This design was run with a modified .lib file in place of the original IHP SG13G2 PDK's. Gate delays, capacitances and power were changed (see the excerpt below), so these are not the results of the original IHP SG13G2. The PDK's .lef, .gds and wire RC files are unchanged.

==> config.mk <==
export PLATFORM = ihp-sg13g2
export DESIGN_NAME = lsu_axi_bridge
export DESIGN_NICKNAME = d
export VERILOG_FILES = /design/src/rtl/soc_pkg.sv /design/src/rtl/lsu_axi_bridge.sv
export SDC_FILE = /design/constraint.sdc
export NUM_CORES = 1
export LEC_CHECK = 0
export BUFFER_PORTS_ARGS = -buffer_cell sg13g2_buf_1
export CAP_MARGIN = 20
export CORE_ASPECT_RATIO = 1.25
export CORE_MARGIN = 25
export CORE_UTILIZATION = 33
export CTS_CLUSTER_SIZE = 8
export DETAILED_ROUTE_END_ITERATION = 10
export GPL_TIMING_DRIVEN = 0
export LIB_FILES = /design/modified/sg13g2_stdcell_typ_1p20V_25C.lib
export PLACE_DENSITY_LB_ADDON = 0.25
export SLEW_MARGIN = 20
export SYNTH_ARGS = -nofsm -noshare
export SYNTH_HDL_FRONTEND = slang
export SYNTH_SLANG_ARGS = --single-unit
==> constraint.sdc <==
create_clock -name clock -period 2.7 [get_ports clock]
set_input_delay 0.405 -clock clock [delete_from_list [all_inputs] [get_ports clock]]
set_output_delay 0.405 -clock clock [all_outputs]
set_load 0.02 [all_outputs]
==> src/rtl/soc_pkg.sv <==
// soc_pkg: shared LSU size encodings and AXI response codes
package soc_pkg;
  localparam logic [1:0] BYTE = 2'd0;
  localparam logic [1:0] HALF = 2'd1;
  localparam logic [1:0] WORD = 2'd2;
  localparam logic [1:0] EXTA = 2'd3;
  localparam logic [1:0] OKAY   = 2'b00;
  localparam logic [1:0] EXOKAY = 2'b01;
  localparam logic [1:0] SLVERR = 2'b10;
  localparam logic [1:0] DECERR = 2'b11;
endpackage

==> src/rtl/lsu_axi_bridge.sv <==
// lsu_axi_bridge: one-outstanding LSU req/resp port to AXI4-Lite master (req_*/resp_*/busy on LSU side, m_aw/w/b/ar/r channels on bus side), all outputs registered
module lsu_axi_bridge import soc_pkg::*; #(
  parameter int ADDR_W = 32
) (
  input  logic              clock,
  input  logic              reset,
  input  logic              req_valid,
  input  logic              req_wen,
  input  logic [ADDR_W-1:0] req_addr,
  input  logic [1:0]        req_size,
  input  logic [31:0]       req_wdata,
  input  logic [3:0]        req_wmask,
  output logic              resp_valid,
  output logic [31:0]       resp_rdata,
  output logic              resp_err,
  output logic              busy,
  output logic [ADDR_W-1:0] m_awaddr,
  output logic [2:0]        m_awsize,
  output logic              m_awvalid,
  input  logic              m_awready,
  output logic [31:0]       m_wdata,
  output logic [3:0]        m_wstrb,
  output logic              m_wvalid,
  input  logic              m_wready,
  input  logic [1:0]        m_bresp,
  input  logic              m_bvalid,
  output logic              m_bready,
  output logic [ADDR_W-1:0] m_araddr,
  output logic [2:0]        m_arsize,
  output logic              m_arvalid,
  input  logic              m_arready,
  input  logic [31:0]       m_rdata,
  input  logic [1:0]        m_rresp,
  input  logic              m_rvalid,
  output logic              m_rready
);
  typedef enum logic [2:0] {IDLE, RD_ADDR, RD_DATA, WR_REQ, WR_RESP, DONE} state_t;
  state_t state, state_n;
  logic aw_done, w_done, aw_done_n, w_done_n, err_n;
  always_comb begin
    state_n   = state;
    aw_done_n = aw_done;
    w_done_n  = w_done;
    err_n     = 1'b0;
    case (state)
      IDLE: if (req_valid) begin
        state_n   = req_wen ? WR_REQ : RD_ADDR;
        aw_done_n = 1'b0;
        w_done_n  = 1'b0;
      end
      RD_ADDR: state_n = m_arready ? RD_DATA : RD_ADDR;
      RD_DATA: begin
        state_n = m_rvalid ? DONE : RD_DATA;
        err_n   = m_rresp != OKAY;
      end
      WR_REQ: begin
        aw_done_n = aw_done | (m_awvalid & m_awready);
        w_done_n  = w_done | (m_wvalid & m_wready);
        state_n   = (aw_done_n && w_done_n) ? WR_RESP : WR_REQ;
      end
      WR_RESP: begin
        state_n = m_bvalid ? DONE : WR_RESP;
        err_n   = m_bresp != OKAY;
      end
      default: state_n = IDLE;
    endcase
  end
  always_ff @(posedge clock) begin
    if (reset) begin
      state      <= IDLE;
      aw_done    <= 1'b0;
      w_done     <= 1'b0;
      m_awaddr   <= '0;
      m_araddr   <= '0;
      m_awsize   <= '0;
      m_arsize   <= '0;
      m_wdata    <= '0;
      m_wstrb    <= '0;
      m_arvalid  <= 1'b0;
      m_rready   <= 1'b0;
      m_awvalid  <= 1'b0;
      m_wvalid   <= 1'b0;
      m_bready   <= 1'b0;
      resp_valid <= 1'b0;
      resp_err   <= 1'b0;
      resp_rdata <= '0;
      busy       <= 1'b0;
    end else begin
      state   <= state_n;
      aw_done <= aw_done_n;
      w_done  <= w_done_n;
      if (state == IDLE && req_valid) begin
        m_awaddr <= req_addr;
        m_araddr <= req_addr;
        m_awsize <= {1'b0, req_size};
        m_arsize <= {1'b0, req_size};
        m_wdata  <= req_wdata;
        m_wstrb  <= req_wmask;
      end
      if (state == RD_DATA && m_rvalid) resp_rdata <= m_rdata;
      m_arvalid  <= state_n == RD_ADDR;
      m_rready   <= state_n == RD_DATA;
      m_awvalid  <= state_n == WR_REQ && !aw_done_n;
      m_wvalid   <= state_n == WR_REQ && !w_done_n;
      m_bready   <= state_n == WR_RESP;
      resp_valid <= state_n == DONE;
      resp_err   <= state_n == DONE && err_n;
      busy       <= state_n != IDLE;
    end
  end
endmodule

==> ihp-sg13g2_excerpts/config.mk <==
# Some lines of ihp-sg13g2/config.mk
# The design's config.mk overrides what is set with ?=.
export DONT_USE_CELLS += \
sg13g2_lgcp_1 \
sg13g2_sighold \
sg13g2_slgcp_1 \
sg13g2_dfrbp_2
export IO_PLACER_V ?= Metal2
export IO_PLACER_H ?= Metal3
export CORE_MARGIN ?= 17.5
export PLACE_DENSITY ?= 0.65
export MIN_ROUTING_LAYER    ?= Metal2
export MAX_ROUTING_LAYER    ?= Metal5
==> ihp-sg13g2_excerpts/tech.lef <==
# Some lines of ihp-sg13g2/lef/sg13g2_tech.lef
LAYER Metal2
  TYPE ROUTING ;
  DIRECTION VERTICAL ;
  PITCH 0.48 ;
  WIDTH 0.20 ;
END Metal2
LAYER Metal3
  TYPE ROUTING ;
  DIRECTION HORIZONTAL ;
  PITCH 0.42 ;
  WIDTH 0.20 ;
END Metal3
LAYER Metal4
  TYPE ROUTING ;
  DIRECTION VERTICAL ;
  PITCH 0.48 ;
  WIDTH 0.20 ;
END Metal4
LAYER Metal5
  TYPE ROUTING ;
  DIRECTION HORIZONTAL ;
  PITCH 0.42 ;
  WIDTH 0.20 ;
END Metal5
# Some lines of ihp-sg13g2/lef/sg13g2_stdcell.lef
SITE CoreSite
  CLASS CORE ;
  SIZE 0.48 BY 3.78 ;
END CoreSite
==> ihp-sg13g2_excerpts/setRC.tcl <==
# Some lines of ihp-sg13g2/setRC.tcl
# kohm/um and pF/um, for estimates until the routed wires are extracted.
set_layer_rc -layer Metal2 -resistance 2.53519E-03 -capacitance 1.69121E-04
set_layer_rc -layer Metal3 -resistance 1.54329E-03 -capacitance 1.82832E-04
set_layer_rc -layer Metal4 -resistance 6.31424E-04 -capacitance 1.66454E-04
set_layer_rc -layer Metal5 -resistance 6.84051E-04 -capacitance 8.57431E-05
set_wire_rc -signal -resistance 2.07259E-03 -capacitance 1.73072E-04
set_wire_rc -clock -resistance 2.48603E-03 -capacitance 1.44812E-04
==> ihp-sg13g2_excerpts/modified/cells.lib <==
/* modified .lib (not the original values) */
/* An excerpt, not the whole library; the values are the modified ones that the flow read. Cells:
   for some kinds of gate, the type with the most total area after synthesis of the first run. It
   also covers part of the worst setup path after layout of the first run. Some of that path's arcs
   have their delay table, with only the index points near the path's slews and loads. The other
   tables are samples, cut to their first index points. Everything else is left out. */
/* /design/modified/sg13g2_stdcell_typ_1p20V_25C.lib (modified) */
library (sg13g2_stdcell_typ_1p20V_25C) {
  delay_model : table_lookup;
  capacitive_load_unit (1,pf);
  leakage_power_unit : "1pW";
  time_unit : "1ns";
  voltage_unit : "1V";
  input_threshold_pct_fall : 50;
  input_threshold_pct_rise : 50;
  nom_voltage : 1.2;
  output_threshold_pct_fall : 50;
  output_threshold_pct_rise : 50;
  slew_lower_threshold_pct_fall : 20;
  slew_lower_threshold_pct_rise : 20;
  slew_upper_threshold_pct_fall : 80;
  slew_upper_threshold_pct_rise : 80;
  power_lut_template (POWER_7x7ds1) {
    variable_1 : input_transition_time;
    variable_2 : total_output_net_capacitance;
  }
  lu_table_template (TIMING_DELAY_7x7ds1) {
    variable_1 : input_net_transition;
    variable_2 : total_output_net_capacitance;
  }
  power_lut_template (passive_POWER_7x1ds1) {
    variable_1 : input_transition_time;
  }
  cell (sg13g2_a21oi_2) {
    area : 14.5152;
    cell_leakage_power : 173.999;
    pin (Y) {
      direction : "output";
      function : "!((A1*A2)+B1)";
      max_capacitance : 0.6;
      timing () {
        related_pin : "A1";
        timing_sense : negative_unate;
        timing_type : combinational;
        cell_rise (TIMING_DELAY_7x7ds1) {
          index_1 ("0.0186, 0.0966");
          index_2 ("0.001, 0.0468");
          values ( \
            "0.0345783, 0.144601", \
            "0.0545113, 0.170823" \
          );
        }
      }
      internal_power () {
        related_pin : "B1";
        rise_power (POWER_7x7ds1) {
          index_1 ("0.0186, 0.0966");
          index_2 ("0.001, 0.0468");
          values ( \
            "0.00379724, 0.00467082", \
            "0.0037855, 0.00429297" \
          );
        }
      }
    }
    pin (A1) {
      direction : "input";
      capacitance : 0.00621995;
    }
    pin (A2) {
      direction : "input";
      capacitance : 0.0065059;
    }
    pin (B1) {
      direction : "input";
      capacitance : 0.00603492;
    }
  }
  cell (sg13g2_and2_1) {
    area : 9.072;
    cell_leakage_power : 97.7031;
    pin (X) {
      direction : "output";
      function : "(A*B)";
      max_capacitance : 0.3;
    }
    pin (A) {
      direction : "input";
      capacitance : 0.00284767;
    }
    pin (B) {
      direction : "input";
      capacitance : 0.00284045;
    }
  }
  cell (sg13g2_and2_2) {
    area : 10.8864;
    pin (X) {
      direction : "output";
      function : "(A*B)";
      max_capacitance : 0.6;
      timing () {
        related_pin : "A";
        timing_sense : positive_unate;
        timing_type : combinational;
        cell_rise (TIMING_DELAY_7x7ds1) {
          index_1 ("0.0966, 0.174");
          index_2 ("0.001, 0.0468, 0.078");
          values ( \
            "0.126733, 0.210908, 0.257996", \
            "0.15458, 0.240792, 0.287998" \
          );
        }
      }
    }
    pin (A) {
      direction : "input";
      capacitance : 0.00284328;
    }
    pin (B) {
      direction : "input";
      capacitance : 0.00285961;
    }
  }
  cell (sg13g2_buf_1) {
    area : 7.2576;
    cell_leakage_power : 69.4997;
    pin (X) {
      direction : "output";
      function : "A";
      max_capacitance : 0.3;
    }
    pin (A) {
      direction : "input";
      capacitance : 0.00332718;
    }
  }
  cell (sg13g2_buf_16) {
    area : 45.36;
    pin (X) {
      direction : "output";
      function : "A";
      max_capacitance : 4.8;
      timing () {
        related_pin : "A";
        timing_sense : positive_unate;
        timing_type : combinational;
        cell_rise (TIMING_DELAY_7x7ds1) {
          index_1 ("0.0186, 0.0966, 0.174, 0.3294, 0.6408, 1.263, 2.5074");
          index_2 ("0.001, 0.3744");
          values ( \
            "0.0649247, 0.150733", \
            "0.108588, 0.19578", \
            "0.13691, 0.226441", \
            "0.178097, 0.272566", \
            "0.234703, 0.341043", \
            "0.310699, 0.435513", \
            "0.41498, 0.565889" \
          );
        }
      }
    }
    pin (A) {
      direction : "input";
      capacitance : 0.0250634;
    }
  }
  cell (sg13g2_dfrbpq_1) {
    area : 48.9888;
    cell_leakage_power : 484.99;
    pin (Q) {
      direction : "output";
      function : "IQ";
      max_capacitance : 0.3;
      timing () {
        related_pin : "CLK";
        timing_sense : non_unate;
        timing_type : rising_edge;
        cell_fall (TIMING_DELAY_7x7ds1) {
          index_1 ("0.0186, 0.0966");
          index_2 ("0.001, 0.0234");
          values ( \
            "0.115714, 0.156838", \
            "0.143921, 0.18514" \
          );
        }
      }
    }
    pin (CLK) {
      direction : "input";
      capacitance : 0.00368367;
      internal_power () {
        rise_power (passive_POWER_7x1ds1) {
          index_1 ("0.0186, 0.0966, 0.174");
          values ( \
            "0.00950025, 0.00916803, 0.00919073" \
          );
        }
      }
    }
    pin (D) {
      direction : "input";
      capacitance : 0.00188809;
    }
    pin (RESET_B) {
      direction : "input";
      capacitance : 0.00676526;
    }
    ff (IQ,IQN) {
      clear : "RESET_B'";
      clocked_on : "CLK";
      next_state : "D";
    }
  }
  cell (sg13g2_inv_1) {
    area : 5.4432;
    cell_leakage_power : 32.1316;
    pin (Y) {
      direction : "output";
      function : "!(A)";
      max_capacitance : 0.3;
      timing () {
        related_pin : "A";
        timing_sense : negative_unate;
        timing_type : combinational;
        cell_rise (TIMING_DELAY_7x7ds1) {
          index_1 ("0.0186, 0.0966");
          index_2 ("0.001, 0.0234, 0.039");
          values ( \
            "0.0125445, 0.0517871, 0.0781636", \
            "0.0242984, 0.0777012, 0.105129" \
          );
        }
      }
    }
    pin (A) {
      direction : "input";
      capacitance : 0.00361299;
    }
  }
  cell (sg13g2_nand2_1) {
    area : 7.2576;
    cell_leakage_power : 63.3716;
    pin (Y) {
      direction : "output";
      function : "!(A*B)";
      max_capacitance : 0.3;
      internal_power () {
        related_pin : "B";
        rise_power (POWER_7x7ds1) {
          index_1 ("0.0186, 0.0966, 0.174");
          index_2 ("0.001, 0.0234, 0.039");
          values ( \
            "0.00166879, 0.00179501, 0.0017739", \
            "0.00153828, 0.00167855, 0.001683", \
            "0.00163781, 0.0016258, 0.00165754" \
          );
        }
      }
    }
    pin (A) {
      direction : "input";
      capacitance : 0.00305909;
    }
    pin (B) {
      direction : "input";
      capacitance : 0.00315681;
    }
  }
  cell (sg13g2_nand2_2) {
    area : 10.8864;
    pin (Y) {
      direction : "output";
      function : "!(A*B)";
      max_capacitance : 0.6;
      timing () {
        related_pin : "B";
        timing_sense : negative_unate;
        timing_type : combinational;
        cell_fall (TIMING_DELAY_7x7ds1) {
          index_1 ("0.3294, 0.6408, 1.263");
          index_2 ("0.001, 0.0468");
          values ( \
            "0.0682014, 0.197731", \
            "0.0851362, 0.260894", \
            "0.110163, 0.35474" \
          );
        }
      }
    }
    pin (A) {
      direction : "input";
      capacitance : 0.00592712;
    }
    pin (B) {
      direction : "input";
      capacitance : 0.00605592;
    }
  }
  cell (sg13g2_nor2_1) {
    area : 7.2576;
    cell_leakage_power : 85.4112;
    pin (Y) {
      direction : "output";
      function : "!(A+B)";
      max_capacitance : 0.3;
    }
    pin (A) {
      direction : "input";
      capacitance : 0.00307109;
    }
    pin (B) {
      direction : "input";
      capacitance : 0.00294825;
    }
  }
  cell (sg13g2_nor2_2) {
    area : 10.8864;
    pin (Y) {
      direction : "output";
      function : "!(A+B)";
      max_capacitance : 0.3;
      timing () {
        related_pin : "A";
        timing_sense : negative_unate;
        timing_type : combinational;
        cell_rise (TIMING_DELAY_7x7ds1) {
          index_1 ("0.0966, 0.174");
          index_2 ("0.039, 0.0648");
          values ( \
            "0.118983, 0.167801", \
            "0.136224, 0.186013" \
          );
        }
      }
    }
    pin (A) {
      direction : "input";
      capacitance : 0.00586135;
    }
    pin (B) {
      direction : "input";
      capacitance : 0.00566036;
    }
  }
  cell (sg13g2_o21ai_1) {
    area : 9.072;
    cell_leakage_power : 70.9184;
    pin (Y) {
      direction : "output";
      function : "!((A1+A2)*B1)";
      max_capacitance : 0.3;
      timing () {
        related_pin : "A1";
        timing_sense : negative_unate;
        timing_type : combinational;
        cell_rise (TIMING_DELAY_7x7ds1) {
          index_1 ("0.0186, 0.0966");
          index_2 ("0.001, 0.0234, 0.039");
          values ( \
            "0.0541416, 0.181138, 0.268097", \
            "0.0772321, 0.207386, 0.294574" \
          );
        }
      }
    }
    pin (A1) {
      direction : "input";
      capacitance : 0.00438302;
    }
    pin (A2) {
      direction : "input";
      capacitance : 0.00434278;
    }
    pin (B1) {
      direction : "input";
      capacitance : 0.00417252;
    }
  }
  cell (sg13g2_or2_1) {
    area : 9.072;
    cell_leakage_power : 80.4265;
    pin (X) {
      direction : "output";
      function : "(A+B)";
      max_capacitance : 0.3;
      timing () {
        related_pin : "A";
        timing_sense : positive_unate;
        timing_type : combinational;
        cell_rise (TIMING_DELAY_7x7ds1) {
          index_1 ("0.0186, 0.0966");
          index_2 ("0.001, 0.0234");
          values ( \
            "0.0563667, 0.122341", \
            "0.0935304, 0.160028" \
          );
        }
      }
    }
    pin (A) {
      direction : "input";
      capacitance : 0.00348094;
    }
    pin (B) {
      direction : "input";
      capacitance : 0.00323894;
    }
  }
  cell (sg13g2_tiehi) {
    area : 7.2576;
    cell_leakage_power : 30.1944;
    pin (L_HI) {
      direction : "output";
      function : "1";
    }
  }
}
Results with the modified .lib:
Word-level counts from Yosys, hierarchy flattened:

Cells that the tools add are included.

* bits in registers: 115
* word-level logic and storage cells: 53
* bits of input ports: 115
* output and inout bits: 146

* bitwise logic cells: 4
* eq/ne operators: 9
* reductions and logical operators: 12
* multiplexer cells: 12

Operator list (number)
* $pmux W3 S5: 1
* $eq A3 B2 Y1 const B: 4
* $eq A3 B3 Y1 const B: 3
* $mux W3: 3
* $eq A3 B1 Y1 const B: 2
* $logic_and A1 B1 Y1: 6
* $pmux W1 S2: 3
* $mux W2: 2
* $reduce_bool A2 Y1: 2
* $logic_not A3 Y1: 1
* $mux W1: 3
* $reduce_bool A3 Y1: 1
* $and A1 B1 Y1: 2
* $logic_not A1 Y1: 2
* $or A1 B1 Y1: 2

Longest topological paths before layout:

Gate-level depths: netlist of the first run.

* depth in word-level cells: 7
* depth in mapped cells: 6

Worst setup path after synthesis of the first run:

OpenSTA, ideal clock, no wires.

* kind: input -> register
* from: input port req_valid
* to: register m_araddr[10]
* setup time: 0.095 ns
* arrival time: 0.963 ns
* stages: 6
* slack: 1.642 ns
* cells stage by stage: nor2b_2 > and2_2 > buf_16 > buf_16 > nand2_2 > a21oi_2

* word-level cells in the longest chain between the ends: 1

Ends and longest elaborated chain
* start, declared: RTL line lsu_axi_bridge.sv:7 `input logic req_valid,`
* $logic_and A1 B1 Y1: RTL line lsu_axi_bridge.sv:92 `if (state == IDLE && req_valid) begin`
* end signal, assigned: RTL line lsu_axi_bridge.sv:94 `m_araddr <= req_addr;`
* end, declared: RTL line lsu_axi_bridge.sv:28 `output logic [ADDR_W-1:0] m_araddr,`

No other way between the ends.
A chain may end at the register's enable or synchronous reset.

Final worst setup path of the first run:

* from: register state[2]
* to: register m_araddr[15]

* word-level cells in the longest chain between the ends: 2

Ends and longest elaborated chain
* start, declared: RTL line lsu_axi_bridge.sv:38 `state_t state, state_n;`
* start signal, assigned: RTL line lsu_axi_bridge.sv:89 `state <= state_n;`
* $logic_not A3 Y1: RTL line lsu_axi_bridge.sv:92
* $logic_and A1 B1 Y1: RTL line lsu_axi_bridge.sv:92

No other way between the ends.

Use of the excerpt's cells after synthesis of the first run:

Instances and area
* dfrbpq_1: number 115, total area 5633.7 um2
* a21oi_2: number 70, total area 1016.1 um2
* nand2_1: number 135, total area 979.8 um2
* nand2_2: number 71, total area 772.9 um2
* buf_1: number 57, total area 413.7 um2
* buf_16: number 8, total area 362.9 um2
* nor2_1: number 9, total area 65.3 um2
* and2_1: number 5, total area 45.4 um2
* o21ai_1: number 4, total area 36.3 um2
* and2_2: number 2, total area 21.8 um2
* inv_1: number 4, total area 21.8 um2
* or2_1: number 2, total area 18.1 um2
* nor2_2: number 1, total area 10.9 um2
* tiehi: number 1, total area 7.3 um2
* types not in the excerpt (18): number 69, total area 740.1 um2
* all cells: number 553, total area 10145.9 um2

Slew, load and delay along the final worst setup path of the first run:

Extracted parasitics: loads include the wires, and delays are computed at the effective capacitance, not at the whole load.

* kind: register -> register
* launch clock arrival: 0.5089 ns

Arcs
* dfrbpq_1: timing arc CLK -> Q, edge in and out rise -> fall, input wire delay 0.0000 ns, input slew 0.0296 ns, output load 0.0078 pF, arc delay 0.1321 ns
* buf_1: timing arc A -> X, edge in and out fall -> fall, input wire delay 0.0000 ns, input slew 0.0246 ns, output load 0.0378 pF, arc delay 0.1654 ns
* nor2_2: timing arc A -> Y, edge in and out fall -> rise, input wire delay 0.0002 ns, input slew 0.1415 ns, output load 0.0404 pF, arc delay 0.1313 ns
* and2_2: timing arc A -> X, edge in and out rise -> rise, input wire delay 0.0006 ns, input slew 0.1216 ns, output load 0.0261 pF, arc delay 0.1820 ns
* buf_16: timing arc A -> X, edge in and out rise -> rise, input wire delay 0.0002 ns, input slew 0.0754 ns, output load 0.0142 pF, arc delay 0.0997 ns
* buf_1: timing arc A -> X, edge in and out rise -> rise, input wire delay 0.0002 ns, input slew 0.0235 ns, output load 0.2205 pF, arc delay 0.7643 ns
* buf_16: timing arc A -> X, edge in and out rise -> rise, input wire delay 0.0052 ns, input slew 1.0368 ns, output load 0.0228 pF, arc delay 0.2899 ns
* buf_1: timing arc A -> X, edge in and out rise -> rise, input wire delay 0.0002 ns, input slew 0.0684 ns, output load 0.0693 pF, arc delay 0.3065 ns
* nand2_2: timing arc B -> Y, edge in and out rise -> fall, input wire delay 0.0004 ns, input slew 0.3312 ns, output load 0.0073 pF, arc delay 0.0861 ns
* a21oi_2: timing arc A1 -> Y, edge in and out fall -> rise, input wire delay 0.0000 ns, input slew 0.0536 ns, output load 0.0036 pF, arc delay 0.0499 ns

* arrival time: 2.7234 ns
* required time: 3.1142 ns
* slack: 0.3908 ns

Results with the modified .lib:
==> results_dict.tcl, run 1 <==
set metrics [dict create \
    h-tree-depth 5 \
    wl_metal3_um 13300 \
    fin_tns_setup_ps 0 \
    postCtsSetupRepairBufs 0 \
    r2r_slack_ps 390 \
    drc 0 \
    max_freq_mhz 433 \
    synth_area_um2 10100 \
    vias 4992 \
    status "finished with violations" \
    dpl_worst_slack_ps 177 \
    clock_skew_ps 13.4 \
    startpoint_type "flip-flop" \
    slew_viol_final 0 \
    cp_slowest_cell "buf_1" \
    fin_crit_sh_pct 85.5 \
    start_util_pct 33.7 \
    maxCapViolCount 0 \
    ctsResizeCount 0 \
    antenna_found_initial 0 \
    area_growth_pct 50.3 \
    cts_sinks 115 \
    wl_um 27300 \
    critical_path_buf_inv_count 5 \
    cp.required_ps 3110 \
    insertion_delay_ps 520 \
    place_area_um2 13100 \
    netlist.area_leader.share_pct 55.5 \
    clk_path_buf_depth 3 \
    stdcell_area_um2 15300 \
    final-hold-violation-count 0 \
    fin_crit_ps 2310 \
    finalNonFillerCells 1055 \
    overflow 0 \
    critical_path.max_fanout 8 \
    drtPass1Iterations 4 \
    p_leak_nw 584 \
    gr-usage-all-layers_pct 7.04 \
    worstSetupEndpointType "flip-flop" \
    dp.cells 961 \
    core_um2 30100 \
    setup_viol 0 \
    slew_headroom_pct 58.6 \
    grt_pass1_vias 5314 \
    gp_congestion 0.601 \
    rsz0062_at_grt "no" \
    crit_arrival_ps 2720 \
    grt_max_degree 17 \
    num_rows 51 \
    drt-initial-drc-count 138 \
    cts_made_buffers 49 \
    tightest_slew_ps 1040 \
    boundaryPins 261 \
    cpMostUsedCell "buf_1" \
    drv_fanout 1 \
    powerDensity_nw_per_um2 395 \
    die_x_um 207 \
    cp_cell_sequence "buf_1 -> nor2_2 -> and2_2 -> buf_16 -> buf_1 -> buf_16 -> buf_1 -> nand2_2 -> a21oi_2" \
    violations "max-fanout violations" \
    hold_ws_ps 37.8 \
    die-area_um2 50900 \
    cts_tree "built" \
    clk_pin_slew_worst_paths_ps 30 \
    avgSynthCellArea_um2 18.3 \
    critical-path-max-stage-delay_ps 760 \
    post-route-util_pct 50.7 \
    metal4_length_um 89 \
    cts_root_buf "buf_8" \
    power_mw 6.02 \
    wl_metal2_um 13900 \
    io_buffers 257 \
    hold_path_class "input pin to flip-flop" \
    grt_pass1_wl_um 39500 \
    synth.area.top_cells "dfrbpq_1 56%, a21oi_2 10%, nand2_1 9.7%, nand2_2 7.6%, buf_1 4.1%" \
    path_delay_family "buffers and inverters" \
    crit_type "flip-flop to flip-flop" \
    viasPerCell 4.73 \
    synth_cells 553 \
    yosysTopAreaCell "dfrbpq_1" \
    ant_nets 0 \
    synthDistinctLibCells 32 \
    n_tap_cell 0 \
    fin_nets 1159 \
    yosysWarnings 1 \
    ir_drop_v 0.00570 \
    worst_slack_ps 391 \
    synth.yosys.seq_area_share_pct 55.5 \
    die_y_um 246 \
    synth-seq-cells 115 \
    wl_per_cell_um 25.9 \
    antennaDiodeCount 0 \
    hpwl_um 22200 \
    drive_gt1_share_pct 21.1 \
]
## power by group
part           switching (mW)  internal [mW]  total, mW
registers              0.0556           2.14       2.19
logic                   0.492          0.364      0.856
clock network           0.902           2.07       2.97
## placed cells by master, fill, tap and decap left out, types with 3 or more instances in the layout
master and count:
buf_1 350, nand2_1 135, dfrbpq_1 115, tiehi 115, nand2_2 71, a21oi_2 70, buf_8 37, a21oi_1 35
dlygate4sd3_1 32, buf_16 24, buf_2 14, nor2_1 9, a22oi_1 5, and2_1 5, o21ai_1 4, inv_1 4
a21o_1 3, nor3_1 3, nor4_1 3
## kinds of logic (layout without fill, tap and decap cells)
family | Yosys count | in the layout | share of synthesized area [%]
other | 2 | 117 | 0.143
AND/OR/NAND/NOR | 244 | 244 | 20.9
buffers and inverters | 75 | 462 | 9.03
flip-flops | 115 | 115 | 55.5
AO/OA/AOI/OAI | 117 | 117 | 14.4
## worst register-to-register path, delay by kind of cell (launching register included)
kind	cells	stage delay [ps]
simple gates	3	400
flops	1	130
compound gates	1	50
buf+inv	5	1640
## layout make-up
type	instances	area (µm²)
buffer	71	894
multi-input combinational	361	3580
fill	1741	14800
timing repair buffer	325	2650
clock buffer	62	1620
sequential	115	5630
tie	117	849
inverter	4	21.8
## synth_stat cells (all sizes together)
master  number
nand2      206
nor3         3
a22oi        5
nand3b       1
nor2b        4
and4         1
o21ai        4
and3         2
nand4        2
nand2b       1
buf         71
dfrbpq     115
a21oi      105
inv          4
and2         7
nor4         3
a21o         3
nand3        2
tiehi        1
nor2        10
tielo        1
or2          2
## flip-flops by register name, indices dropped and copies added (netlist names)
name / cells
aw_done: 1
busy: 1
m_araddr: 32
m_arsize: 2
m_arvalid: 1
m_awvalid: 1
m_bready: 1
m_rready: 1
m_wdata: 32
m_wstrb: 4
m_wvalid: 1
resp_err: 1
resp_rdata: 32
resp_valid: 1
state: 3
w_done: 1
## timing repair
item | 4_1_cts | 5_1_grt
hold endpoints to repair | 8 | 25
hold buffers | 7 | 25
endpoints found under the setup margin | 0 | 0
## metal layers
layer,vias up,part of all wire [%],track usage (%)
Metal4,0,0.33,0
Metal5,-,0,0
Metal3,38,49,12.5
Metal2,2211,51,15.9
Metal1,2743,-,-
## final timing paths
kind / start / end / cells past startpoint
worst min register to register: state[0] / resp_err / 1
worst max-delay path: state[2] / m_araddr[15] / 9
worst min-delay path: m_rdata[21] / resp_rdata[21] / 3
worst max register to register: state[2] / m_araddr[15] / 9
(Power assumes the default switching activity.)
==> run 2, diff against run 1 <==
CORE_MARGIN = 22   (was 25)
Results with the modified .lib:
==> results_dict.tcl, run 2 (same netlist as run 1, synthesis figures left out) <==
set metrics [dict create \
    overflow 0 \
    crit_arrival_ps 2760 \
    wl_metal3_um 13000 \
    powerDensity_nw_per_um2 406 \
    hold_path_class "input pin to flip-flop" \
    n_tap_cell 0 \
    gp_congestion 0.607 \
    h-tree-depth 5 \
    cts_tree "built" \
    cts_root_buf "buf_8" \
    critical_path.max_fanout 8 \
    hpwl_um 21900 \
    antennaDiodeCount 0 \
    gr-usage-all-layers_pct 7.35 \
    status "finished with violations" \
    cts_made_buffers 49 \
    slew_viol_final 0 \
    area_growth_pct 45.8 \
    dp.cells 961 \
    grt_max_degree 17 \
    maxCapViolCount 0 \
    slew_headroom_pct 58.7 \
    top_regs "m_araddr x32, m_wdata x32, resp_rdata x32" \
    fin_nets 1131 \
    grt_pass1_vias 5142 \
    fin_tns_setup_ps 0 \
    n_fill_cell 1801 \
    viasPerCell 4.67 \
    start_util_pct 33.6 \
    final_common_cell "buf_1" \
    cts_sinks 115 \
    hold_end "resp_rdata[19]" \
    drv_fanout 1 \
    clock_skew_ps 6.55 \
    num_rows 51 \
    drtPass1Iterations 4 \
    startpoint_type "flip-flop" \
    wl_per_cell_um 25.7 \
    io_buffers 257 \
    final-hold-violation-count 0 \
    fin_crit_sh_pct 86.4 \
    ff2ff_path_depth 9 \
    ir_drop_v 0.00629 \
    worstSetupEndpointType "flip-flop" \
    worst_slack_ps 368 \
    clk_pin_slew_worst_paths_ps 30 \
    insertion_delay_ps 520 \
    tightest_slew_ps 1030 \
    vias 4795 \
    boundaryPins 261 \
    cp.required_ps 3120 \
    max_freq_mhz 429 \
    drc 0 \
    finalNonFillerCells 1027 \
    core_um2 30200 \
    holdPathStages 2 \
    fin_crit_ps 2330 \
    wl_metal2_um 13300 \
    wl_um 26400 \
    metal4_length_um 132 \
    violations "max-fanout violations" \
    die-area_um2 48200 \
    final_cell_mix "350 x buf_1, 135 x nand2_1, 115 x dfrbpq_1, 115 x tiehi, 71 x nand2_2" \
    p_leak_nw 592 \
    grt_pass1_wl_um 38600 \
    drt-initial-drc-count 151 \
    crit_start "state[2]" \
    dpl_worst_slack_ps 168 \
    antenna_found_initial 0 \
    setup_viol 0 \
    ant_nets 0 \
    hold_ws_ps 36.2 \
    r2r_slack_ps 370 \
    reg2reg_from "state[2]" \
    die_x_um 201 \
    min_from "reset" \
    drive_gt1_share_pct 21.7 \
    rr_endpoint "m_wdata[20]" \
    clk_path_buf_depth 3 \
    die_y_um 240 \
    crit_type "flip-flop to flip-flop" \
    rsz0062_at_grt "no" \
]
## run 2: changes by cell type in the layout (fill, tap and decap cells not counted), sizes merged
cell,previous run,this run
dlygate4sd3,32,4
## run 2: routing by layer
| metal | vias to the layer above | part of all wire [%] | global-route usage [%] |
|---|---|---|---|
| Metal5 | - | 0 | 0 |
| Metal4 | 0 | 0.50 | 0 |
| Metal3 | 32 | 49 | 12.6 |
| Metal2 | 2073 | 50 | 17.2 |
| Metal1 | 2690 | - | - |
## run 2: power by group
part | switching, mW | internal [mW] | total [mW]
clock network | 0.909 | 2.07 | 2.98
logic | 0.485 | 0.340 | 0.825
registers | 0.0561 | 2.14 | 2.19
## run 2: worst max path at each step
stage | end | depth (start not counted)
2_1_floorplan | m_araddr[10] | 6
3_3_place_gp | resp_rdata[22] | 6
3_5_place_dp | m_wdata[20] | 9
4_1_cts | m_wdata[23] | 9
5_1_grt | m_araddr[8] | 9
6_report | m_wdata[20] | 9
## run 2: layout make-up
class	count	area (µm²)	area share, %
buffer	71	894	6.05
clock buffer	62	1620	11.0
inverter	4	21.8	0.147
multi-input combinational	361	3580	24.2
sequential	115	5630	38.1
tie	117	849	5.74
timing repair buffer	297	2190	14.8
## run 2: repair_timing
| action | in CTS | in global routing |
|---|---|---|
| endpoints found under the hold margin | 0 | 4 |
| gates resized for setup | 0 | 0 |
| setup buffers | 0 | 0 |
| hold buffers | 0 | 4 |
## run 2: worst max-delay path, stage by stage, from the launching register on
cell      delay [ps]
dfrbpq_1         140
buf_1            170
nor2_2           130
and2_2           180
buf_16           100
buf_1            760
buf_16           290
buf_1            320
nand2_2           90
a21oi_2           50
## run 2: per-stage QoR
stage | power, mW | utilization (%) | area [µm²]
CTS | 6.05 | 48.8 | 14700
detailed placement | 3.05 | 43.5 | 13100
floorplan | 2.73 | - | 11000
global route | 6.22 | 49.0 | 14800
finish | 6.00 | 49.0 | 14800
global placement | 2.99 | 42.6 | 12800
